### src/rtl/mp_add_pkg.sv
// Shared types and constants for the multi-precision add/subtract sequencer.
package mp_add_pkg;

    localparam int WORD_W        = 32;
    localparam int DEF_MAX_WORDS = 8;

    typedef enum logic [1:0] {
        IDLE,
        RUN,
        DRAIN,
        DONE
    } state_t;

endpackage

### src/rtl/mp_add_word.sv
// One WORD_W-bit carry-skip adder stage: 4-bit ripple blocks whose carry-in
// bypasses the block through a mux whenever every bit of the block propagates.
module mp_add_word
    import mp_add_pkg::*;
(
    input  logic [WORD_W-1:0] a,
    input  logic [WORD_W-1:0] b,
    input  logic              cin,
    output logic [WORD_W-1:0] sum,
    output logic              cout
);

    localparam int BLK_W = 4;
    localparam int N_BLK = WORD_W / BLK_W;

    // NOTE: combinational logic uses blocking '=' so each loop step sees the
    // carry produced by the previous one; every output gets a default first.
    always_comb begin
        logic c_skip;
        logic c_rip;
        logic prop;
        sum    = '0;
        c_skip = cin;
        for (int k = 0; k < N_BLK; k++) begin
            c_rip = c_skip;
            prop  = 1'b1;
            for (int j = 0; j < BLK_W; j++) begin
                sum[k*BLK_W+j] = a[k*BLK_W+j] ^ b[k*BLK_W+j] ^ c_rip;
                c_rip = (a[k*BLK_W+j] & b[k*BLK_W+j]) |
                        ((a[k*BLK_W+j] ^ b[k*BLK_W+j]) & c_rip);
                prop  = prop & (a[k*BLK_W+j] ^ b[k*BLK_W+j]);
            end
            c_skip = prop ? c_skip : c_rip;
        end
        cout = c_skip;
    end

endmodule

### src/rtl/mp_add_seq.sv
// Multi-precision add/subtract sequencer: LSW-first operand stream through one
// shared word adder. Define MP_ADD_OVF_EN to build the signed-overflow flag.
module mp_add_seq
    import mp_add_pkg::*;
#(
    parameter int MAX_WORDS = DEF_MAX_WORDS,
    parameter int CNT_W     = $clog2(MAX_WORDS + 1)
) (
    input  logic              clk,
    input  logic              rst_n,
    input  logic              start,
    input  logic [CNT_W-1:0]  n_words,
    input  logic              sub,
    output logic              busy,
    output logic              cfg_err,
    input  logic              in_valid,
    output logic              in_ready,
    input  logic [WORD_W-1:0] in_a,
    input  logic [WORD_W-1:0] in_b,
    output logic              out_valid,
    input  logic              out_ready,
    output logic [WORD_W-1:0] out_sum,
    output logic              out_last,
    output logic              done,
    output logic              carry_out,
    output logic              ovf
);

    state_t            state;
    logic              sub_q;
    logic              carry;
    logic [CNT_W-1:0]  words_left;
    logic [WORD_W-1:0] b_eff;
    logic [WORD_W-1:0] sum_w;
    logic              cout_w;
    logic              xfer;

    assign b_eff    = sub_q ? ~in_b : in_b;
    assign in_ready = (state == RUN) && (words_left != '0) && (!out_valid || out_ready);
    assign xfer     = in_valid && in_ready;
    assign busy     = (state != IDLE);
    assign done     = (state == DONE);

    mp_add_word u_word (
        .a    (in_a),
        .b    (b_eff),
        .cin  (carry),
        .sum  (sum_w),
        .cout (cout_w)
    );

`ifdef MP_ADD_OVF_EN
    // Overflow is captured with the last word but only published with carry_out.
    logic ovf_pend;
    logic ovf_q;
    assign ovf = ovf_q;
`else
    assign ovf = 1'b0;
`endif

    // NOTE: sequential state uses non-blocking '<=' so every register samples
    // pre-edge values; the reset branch is synchronous, inside the clocked block.
    always_ff @(posedge clk) begin
        if (!rst_n) begin
            state      <= IDLE;
            sub_q      <= 1'b0;
            carry      <= 1'b0;
            words_left <= '0;
            cfg_err    <= 1'b0;
            out_valid  <= 1'b0;
            out_sum    <= '0;
            out_last   <= 1'b0;
            carry_out  <= 1'b0;
`ifdef MP_ADD_OVF_EN
            ovf_pend   <= 1'b0;
            ovf_q      <= 1'b0;
`endif
        end else begin
            cfg_err <= 1'b0;
            case (state)
                IDLE: begin
                    if (start) begin
                        if (n_words == '0 || n_words > CNT_W'(MAX_WORDS)) begin
                            cfg_err <= 1'b1;
                        end else begin
                            sub_q      <= sub;
                            words_left <= n_words;
                            carry      <= sub;
                            carry_out  <= 1'b0;
`ifdef MP_ADD_OVF_EN
                            ovf_pend   <= 1'b0;
                            ovf_q      <= 1'b0;
`endif
                            state      <= RUN;
                        end
                    end
                end
                RUN: begin
                    if (xfer) begin
                        out_sum    <= sum_w;
                        out_last   <= (words_left == CNT_W'(1));
                        out_valid  <= 1'b1;
                        carry      <= cout_w;
                        words_left <= words_left - CNT_W'(1);
                        if (words_left == CNT_W'(1)) begin
                            state <= DRAIN;
`ifdef MP_ADD_OVF_EN
                            ovf_pend <= (in_a[WORD_W-1] == b_eff[WORD_W-1]) &&
                                        (sum_w[WORD_W-1] != in_a[WORD_W-1]);
`endif
                        end
                    end else if (out_valid && out_ready) begin
                        out_valid <= 1'b0;
                    end
                end
                DRAIN: begin
                    if (out_valid && out_ready && out_last) begin
                        out_valid <= 1'b0;
                        carry_out <= carry;
`ifdef MP_ADD_OVF_EN
                        ovf_q     <= ovf_pend;
`endif
                        state     <= DONE;
                    end
                end
                DONE: begin
                    state <= IDLE;
                end
                default: begin
                    state <= IDLE;
                end
            endcase
        end
    end

endmodule

### config.mk
export PLATFORM = ihp-sg13g2
export DESIGN_NAME = mp_add_seq
export DESIGN_NICKNAME = d
export VERILOG_FILES = /design/src/rtl/mp_add_pkg.sv /design/src/rtl/mp_add_word.sv /design/src/rtl/mp_add_seq.sv
export SDC_FILE = /design/constraint.sdc
export NUM_CORES = 1
export LEC_CHECK = 0
export BUFFER_PORTS_ARGS = -buffer_cell sg13g2_buf_1
export CORE_UTILIZATION = 45
export CTS_CLUSTER_DIAMETER = 80
export DETAILED_ROUTE_END_ITERATION = 12
export PLACE_DENSITY = 0.69
export SYNTH_ARGS = -nofsm -noshare
export SYNTH_HDL_FRONTEND = slang
export SYNTH_SLANG_ARGS = --single-unit
### constraint.sdc
create_clock -name clk -period 4.3 [get_ports clk]
set_input_delay 0.43 -clock clk [delete_from_list [all_inputs] [get_ports clk]]
set_output_delay 0.43 -clock clk [all_outputs]
set_load 0.005 [all_outputs]
==> results.py, run 1 <==
metrics = {
    "placed_design": {
        "place.gp.congestion": 0.5116,
        "hpwl_um": 16200,
        "place_area_um2": 9899,
        "place_inst": 890,
        "portBuffers": 112,
        "dp_worst_setup_slack_ps": 952.3,
    },
    "layout": {
        "nNetsFinal": 975,
        "layout_common_cells": "buf_1 (157), a21oi_1 (97), nor2_1 (77), xnor2_1 (63)",
        "instances_no_fill": 903,
        "final_common_cell": "buf_1",
        "drive_above_1_share_pct": 1.772,
        "antenna_cells": 0,
        "fillerInstances": 1255,
        "area_growth_pct": 12.76,
        "final_area_um2": 10130,
        "utilization_pct": 51.52,
    },
    "clock_tree": {
        "hold_buffers": 0,
        "clockBufferDepth": 2,
        "root_buffer": "buf_8",
        "clk-insertion-delay-late_ps": 180,
        "htreeDepth": 3,
        "post-cts-setup-buffers": 0,
        "cts_buffers": 9,
        "cts_resized": 0,
        "cts.sinks": 44,
        "tritoncts": "done",
        "clkTransAtPathRegs_ps": 30,
    },
    "sta": {
        "finalHoldViolations": 0,
        "period_needed_ps": 3270,
        "fmax_ghz": 0.3058,
        "fin_worst_skew_ps": 5.759,
        "drv_fanout": 0,
        "setup_viol": 0,
        "tightest_slew_ps": 383.6,
        "tns_ps": 0,
        "relSlewSlack_pct": 84.70,
        "worst_slack_ps": 1030,
        "slew_viol_final": 0,
        "fin_crit_sh_pct": 76.04,
        "holdWs_ps": 293.8,
        "rsz0062_at_grt": "no",
    },
    "synthesis": {
        "netlist.area_leader.share_pct": 23.99,
        "synth_seq_area_share_pct": 23.99,
        "synth_area_leader_cell": "dfrbpq_1",
        "synth.area.top_cells": "dfrbpq_1 (24%), xnor2_1 (10%), a21oi_1 (9.8%)",
        "syn_area_per_cell_um2": 11.95,
        "synth_seq_cells": 44,
        "syn_inst": 752,
        "synth_cell_types": 37,
        "ys_warn_count": 1,
        "synth_area_um2": 8987,
    },
    "setup_path": {
        "cp-end-kind": "register",
        "crit_top_cell": "buf_1",
        "required_ps": 4360,
        "cp_slowest_cell": "buf_1",
        "reg2reg_depth": 21,
        "cp_max_fo": 8,
        "crit_type": "register to register",
        "worstPathCellList": "buf_1 > buf_1 > buf_1 > buf_1 > xor2_1 > nand2b_1 > o21ai_1 > nand3b_1 > o21ai_1 > and2_1 > nor2b_1 > o21ai_1 > nand3_1 > or4_1 > a22oi_1 > a21oi_1 > a21o_1 > and3_2 > mux2_1 > a21o_1 > nand3_1",
        "worstSetupStartpointType": "register",
        "crit_arrival_ps": 3330,
        "slowest_delay_ps": 220,
    },
    "global_routing": {
        "grt_pass1_vias": 5253,
        "grt_use_total_pct": 8.506,
        "antenna_found_initial": 0,
        "grt_max_degree": 9,
        "overflow": 0,
        "grt_first_pass_wirelength_um": 31340,
    },
    "worst_hold_path": {
        "holdPathStages": 2,
        "hold_class": "register to register",
    },
    "routing": {
        "avgRoutedWirePerCell_um": 21.26,
        "dr.pass1.iters": 5,
        "vias": 5200,
        "vias_per_cell": 5.759,
        "drtIter0Drc": 277,
        "ant_nets": 0,
        "drc": 0,
        "routed_wl_um": 19200,
    },
    "floorplanning": {
        "ioPinCount": 114,
        "die_h_um": 176.3,
        "num_rows": 37,
        "fp.dieW_um": 176.3,
        "coreArea_um2": 19670,
        "num_tap_cells": 0,
        "start_util_pct": 45.69,
        "die-area_um2": 31090,
    },
    "run": {
        "max-cap-violations": 0,
    },
    "power_and_ir_drop": {
        "power.total_mw": 1.208,
        "ir_worst_vdd_uv": 3246,
        "leakage_nw": 624.4,
        "powerDensity_nw_per_um2": 119.2,
    },
    "outcome": {
        "status": "finished clean",
    },
}
logic make-up (layout without fill, tap and decap cells):
kind of cell	Yosys count	count (layout)	synth area share [%]
muxes	8	8	1.615
AOI/OAI and AO/OA	208	208	22.83
xor gates and xnor gates	87	87	14.05
other	2	45	0.1615
DFF	44	44	23.99
buffers and inverters	98	206	8.198
and+or+nand+nor	305	305	29.16
cells in the mapped netlist:
cell      count
a21o_1       14
a21oi_1      97
a21oi_2       2
a221oi_1     11
a22oi_1      24
and2_1       23
and3_1        2
and3_2        1
and4_1        2
buf_1        47
buf_2         7
buf_4         6
buf_8         2
dfrbpq_1     44
inv_1        35
inv_2         1
mux2_1        8
nand2_1      60
nand2_2       1
nand2b_1     36
nand3_1      37
nand3b_1      9
nand4_1       5
nor2_1       77
nor2_2        1
nor2b_1      15
nor2b_2       1
nor3_1       14
nor4_1        5
o21ai_1      60
or2_1        11
or3_1         3
or4_1         2
tiehi         1
tielo         1
xnor2_1      63
xor2_1       24
final timing paths:
path / slack [ps] / start / end
max: 1030 / sub_q / out_sum[29]
min: 290 / out_sum[17] / out_sum[17]
min reg2reg: 290 / out_sum[17] / out_sum[17]
max reg2reg: 1030 / sub_q / out_sum[29]
per-layer routing:
metal,global-route usage (%),wire [um],up-vias
Metal1,-,-,2824
Metal2,21.57,10360,2298
Metal3,13.33,8436,78
Metal4,0.01458,410,0
Metal5,0,0,-
area by class of cell:
class,instances,area [um2],share of cell area (%)
multi-input combinational,608,6080,60.00
sequential,44,2156,21.27
timing repair buffer,157,1139,11.24
tie,45,326.6,3.223
clock buffer,9,212.3,2.095
inverter,36,197.8,1.952
clock inverter,4,21.77,0.2149
sequential cells by signal, summed over array words and instances, names as in the netlist:
name,cells
state,2
words_left,4
cfg_err,1
out_valid,1
out_last,1
out_sum,32
carry_out,1
sub_q,1
carry,1
report_power, final:
part           total [mW]  switching, mW  internal (mW)
Combinational       0.359          0.211          0.148
Clock               0.267          0.110          0.157
Sequential          0.582        0.00671          0.575
Total                1.21          0.328          0.879
worst max-delay path: cells and delay by family, from the launching register on:
family / cells / cell delay [ps]
AND/OR/NAND/NOR: 8 / 890
flip-flops: 1 / 210
XOR/XNOR: 1 / 180
buffers and inverters: 4 / 800
AO/OA/AOI/OAI: 7 / 880
multiplexers: 1 / 180
No activity file was read; power rests on OpenSTA's default activity.
==> run 2, diff against run 1 <==
ABC_AREA = 1   (was unset)
PLACE_DENSITY = 0.76   (was 0.69)
clock period = 2.9 ns   (was 4.3 ns; I/O delays follow)
==> results.py, run 2 <==
metrics = {
    "layout": {
        "nNetsFinal": 801,
        "area_growth_pct": 42.07,
        "drive_above_1_share_pct": 11.80,
        "final_common_cell": "buf_1",
        "antenna_cells": 0,
        "fillerInstances": 667,
        "final_area_um2": 8326,
        "biggestRegsByFlops": "out_sum x32, words_left x4, state x2",
        "regMostFlops": "out_sum",
        "instances_no_fill": 729,
        "layout_common_cells": "buf_1 (281), nand2_2 (61), xor2_1 (58), nand2_1 (47), tiehi (44)",
        "largest_reg_flops": 32,
    },
    "global_routing": {
        "grt_use_total_pct": 8.915,
        "grt_first_pass_wirelength_um": 22460,
        "grt_max_degree": 9,
        "overflow": 0,
        "antenna_found_initial": 0,
        "grt_pass1_vias": 3631,
    },
    "placed_design": {
        "place_area_um2": 7492,
        "hpwl_um": 10410,
        "place.gp.congestion": 0.5285,
        "place_inst": 629,
        "dp_worst_setup_slack_ps": -787.8,
        "portBuffers": 112,
    },
    "floorplanning": {
        "num_rows": 29,
        "start_util_pct": 47.00,
        "die-area_um2": 22240,
        "num_tap_cells": 0,
        "die_h_um": 149.1,
        "fp.dieW_um": 149.1,
        "coreArea_um2": 12470,
        "ioPinCount": 114,
    },
    "sta": {
        "period_needed_ps": 3860,
        "finalHoldViolations": 0,
        "fmax_ghz": 0.2591,
        "fin_worst_skew_ps": 7.270,
        "slew_viol_final": 0,
        "setup_viol": 14,
        "drv_fanout": 0,
        "worst_slack_ps": -959.8,
        "rsz0062_at_grt": "yes",
        "fin_crit_sh_pct": 133.1,
        "tightest_slew_ps": 287.9,
        "relSlewSlack_pct": 88.52,
    },
    "power_and_ir_drop": {
        "ir_worst_vdd_uv": 4779,
        "leakage_nw": 298.0,
        "powerDensity_nw_per_um2": 286.2,
    },
    "clock_tree": {
        "cts.sinks": 44,
        "htreeDepth": 3,
        "tritoncts": "done",
        "clockBufferDepth": 2,
        "root_buffer": "buf_4",
        "cts_buffers": 9,
        "clk-insertion-delay-late_ps": 230,
        "hold_buffers": 0,
        "clkTransAtPathRegs_ps": 50,
    },
    "synthesis": {
        "synth_area_um2": 5861,
        "synth_seq_area_share_pct": 36.78,
        "synth_ff_type": "dfrbpq_1",
        "synthMuxAreaShare_pct": 0,
        "synth.area.top_cells": "dfrbpq_1 (37%), xor2_1 (14%), nand2_2 (11%)",
        "synth_area_leader_cell": "dfrbpq_1",
        "yosysMostFrequentCell": "nand2_2",
        "synth_comb_area_leader": "XOR/XNOR gates",
        "yosys.area_share.simple_pct": 20.40,
        "synth_cell_types": 22,
        "synth-xor-area-share_pct": 23.78,
        "syn_inst": 399,
        "ys_top_cells_by_count": "nand2_2 (61), xor2_1 (58), nand2_1 (47), a21oi_1 (45), dfrbpq_1 (44)",
        "syn_area_per_cell_um2": 14.69,
        "netlist.area_leader.share_pct": 36.78,
        "ys_warn_count": 1,
        "synth-compound-area-share_pct": 14.37,
        "synth_seq_cells": 44,
    },
    "setup_path": {
        "cp-end-kind": "register",
        "reg2reg_depth": 52,
        "crit_top_cell": "buf_1",
        "crit_type": "register to register",
        "cp_max_fo": 4,
        "slowest_delay_ps": 210,
        "cp_slowest_cell": "dfrbpq_2",
        "rr_endpoint": "out_sum[9]",
        "crit_arrival_ps": 3970,
        "r2r_setup_slack_ps": -960,
        "rr_startpoint": "sub_q",
        "path_buf_inv": 33,
        "crit_family": "buffers and inverters",
        "worstSetupStartpointType": "register",
        "required_ps": 3010,
    },
    "run": {
        "max-cap-violations": 0,
    },
    "routing": {
        "dr.pass1.iters": 4,
        "vias_per_cell": 4.912,
        "avgRoutedWirePerCell_um": 19.98,
        "routed_wl_um": 14570,
        "ant_nets": 0,
        "vias": 3581,
        "drc": 0,
        "drtIter0Drc": 224,
    },
    "worst_hold_path": {
        "min_from": "start",
        "holdPathStages": 3,
        "hold_class": "primary input to register",
        "min_to": "cfg_err",
    },
    "outcome": {
        "status": "finished, violations left",
        "violations": "setup timing",
    },
}
## run 2: kinds of logic after synthesis
| kind of cell | count (synthesis) |
|---|---|
| simple gates | 131 |
| xor+xnor | 96 |
| compound gates | 91 |
| flops | 44 |
| buf+inv | 35 |
| other cells | 2 |
## run 2: stage by stage
step	TNS [ps]	total power [mW]	hold WS, ps	utilization, %
finish	-7811	2.383	236.5	66.77
global route	-12700	2.553	226.9	66.77
CTS	-5802	2.318	224.6	66.72
detailed placement	-5004	1.908	310.0	60.08
global placement	-3790	1.871	298.6	60.08
floorplan	-3249	1.624	286.3	-
## run 2: how the worst max path moves through the flow
stage | start | to | cells past startpoint
after floorplan | in_b[0] | carry | 66
after global placement | in_b[0] | out_sum[31] | 65
after detailed placement | in_b[0] | out_sum[31] | 65
after CTS | sub_q | out_sum[31] | 64
after global routing | sub_q | out_sum[31] | 65
final | sub_q | out_sum[9] | 52
## run 2: final cells by class
class                           count  area, um2  share of cell area [%]
Clock buffer                        9      130.6                   1.569
Clock inverter                      4      21.77                  0.2615
Inverter                           19      103.4                   1.242
Multi-Input combinational cell    318       3446                   41.38
Sequential cell                    44       2157                   25.91
Tie cell                           45      326.6                   3.922
Timing Repair Buffer              290       2141                   25.71
## run 2: worst register-to-register path, delay by kind of cell (launching register included)
family	cells	stage delay (ps)
buffers and inverters	33	2240
xor gates and xnor gates	3	350
AOI/OAI and AO/OA	2	240
and+or+nand+nor	14	680
DFF	1	210
## run 2: repair_timing
item	in CTS	in global routing
resized for setup	1	11
pin swaps	3	7
setup buffers	93	57
setup endpoints to repair	10	14
cloned	0	0
## run 2: per-layer routing
metal	wire length [um]	part of all wire (%)	up-vias	global-route usage (%)
Metal1	-	-	1919	-
Metal2	8376	57	1528	25.34
Metal3	5183	36	134	10.92
Metal4	1008	6.9	0	1.242
Metal5	0	0	-	0
## run 2: report_power, final
group | internal (mW) | total, mW | switching, mW
registers | 0.964 | 1.01 | 0.0435
logic | 0.529 | 1.12 | 0.592
clock network | 0.118 | 0.256 | 0.138
total | 1.61 | 2.38 | 0.773
==> run 3, diff against run 2 <==
GPL_TIMING_DRIVEN = 0   (was unset)
==> results.py, run 3 (synthesis results as in run 2) <==
metrics = {
    "outcome": {
        "status": "finished, violations left",
        "violations": "setup timing",
    },
    "sta": {
        "fin_worst_skew_ps": 9.821,
        "finalHoldViolations": 0,
        "fin_crit_sh_pct": 127.8,
        "slew_viol_final": 0,
        "setup_viol": 10,
        "worst_slack_ps": -805.9,
        "relSlewSlack_pct": 89.36,
        "period_needed_ps": 3706,
        "drv_fanout": 0,
        "tightest_slew_ps": 266.8,
        "rsz0062_at_grt": "yes",
        "fmax_ghz": 0.2698,
    },
    "setup_path": {
        "r2r_setup_slack_ps": -810,
        "crit_type": "register to register",
        "cp-end-kind": "register",
        "required_ps": 3010,
        "cp-startpoint": "sub_q",
        "cp_slowest_cell": "dfrbpq_2",
        "rr_endpoint": "out_sum[31]",
        "rr_startpoint": "sub_q",
        "cp_max_fo": 4,
        "worstSetupStartpointType": "register",
        "reg2reg_depth": 64,
        "crit_top_cell": "nand2_2",
        "crit_arrival_ps": 3810,
        "slowest_delay_ps": 210,
    },
    "placed_design": {
        "hpwl_um": 10150,
        "dp_worst_setup_slack_ps": -1060,
        "place.gp.congestion": 0.5248,
        "portBuffers": 111,
    },
    "routing": {
        "metal3_length_um": 5128,
        "metal2Wirelength_um": 7346,
        "route.metal4.wl_um": 140,
        "drtIter0Drc": 185,
        "vias": 3056,
        "dr.pass1.iters": 4,
        "routed_wl_um": 12610,
        "avgRoutedWirePerCell_um": 20.38,
        "ant_nets": 0,
        "drc": 0,
        "vias_per_cell": 4.937,
    },
    "global_routing": {
        "grt_first_pass_wirelength_um": 19060,
        "grt_max_degree": 9,
        "overflow": 0,
        "grt_pass1_vias": 3133,
        "antenna_found_initial": 0,
        "grt_use_total_pct": 7.558,
    },
    "floorplanning": {
        "start_util_pct": 47.00,
        "num_tap_cells": 0,
        "die-area_um2": 22240,
        "coreArea_um2": 12470,
        "die_h_um": 149.1,
        "num_rows": 29,
        "fp.dieW_um": 149.1,
        "ioPinCount": 114,
    },
    "power_and_ir_drop": {
        "powerDensity_nw_per_um2": 286.3,
        "ir_worst_vdd_uv": 8776,
        "leakage_nw": 343.9,
    },
    "layout": {
        "layout_common_cells": "buf_1 (177), nand2_2 (61), xor2_1 (58), nand2_1 (47), a21oi_1 (45)",
        "seqCellArea_um2": 2157,
        "drive_above_1_share_pct": 12.60,
        "nNetsFinal": 691,
        "regMostFlops": "out_sum",
        "largest_reg_flops": 32,
        "final_common_cell": "buf_1",
        "antenna_cells": 0,
        "utilization_pct": 60.08,
        "area_growth_pct": 27.83,
        "biggestRegsByFlops": "out_sum x32, words_left x4, state x2",
        "multi_input_area_um2": 3435,
        "fillerInstances": 707,
    },
    "worst_hold_path": {
        "min_from": "start",
        "hold_class": "primary input to register",
        "min_to": "cfg_err",
        "holdPathStages": 3,
    },
    "clock_tree": {
        "tritoncts": "done",
        "htreeDepth": 3,
        "clockBufferDepth": 2,
        "cts.sinks": 44,
        "cts_buffers": 9,
        "clkTransAtPathRegs_ps": 50,
        "clk-insertion-delay-late_ps": 230,
        "root_buffer": "buf_4",
    },
    "run": {
        "max-cap-violations": 0,
    },
}
run 3: power by group:
group          internal [mW]  switching, mW
Sequential             0.963         0.0428
Clock                  0.118          0.143
Combinational          0.387          0.490
run 3: worst max-delay path by stage:
stage	slack, ps	cells past startpoint	endpoint
global placement	-950	65	out_sum[31]
global route	-1150	64	out_sum[31]
finish	-810	64	out_sum[31]
detailed placement	-1060	65	out_sum[31]
floorplan	-650	66	carry
CTS	-800	65	out_sum[31]
run 3: metal layers:
layer / global-route usage, % / up-vias / part of all wire [%]
Metal1: - / 1701 / -
Metal2: 19.77 / 1323 / 58
Metal3: 11.34 / 32 / 41
Metal4: 0.08280 / 0 / 1.1
Metal5: 0 / - / 0
run 3: layout make-up:
class                   count  area share [%]
flip-flops and latches     44           28.80
plain buffers              15           1.477
tie cells                  45           4.359
inverters                  19           1.380
multi-input cells         318           45.85
clock buffers               9           1.744
clock inverters             4          0.2906
repair buffers            165           16.11
run 3: repair_timing:
item                       4_1_cts  5_1_grt
resized for setup                2        2
setup buffers                   23       43
hold buffers                     0        0
pin swaps                        4        4
setup endpoints to repair       12       13
run 3: critical path: cells and delay by family (launching register included):
family | cells | cell delay, ps
compound gates | 3 | 260
xor+xnor | 2 | 250
flops | 1 | 210
simple gates | 59 | 2850
run 3: metrics by stage:
step	TNS, ps	hold WS, ps	instances	power [mW]	instance area (um2)
2_1_floorplan	-3249	286.3	442	1.624	6173
3_3_place_gp	-5946	299.0	553	1.784	6978
3_5_place_dp	-6914	310.0	567	1.822	7080
4_1_cts	-4492	218.1	603	2.125	7403
5_1_grt	-8486	225.8	619	2.280	7492
6_report	-4976	227.6	619	2.145	7492
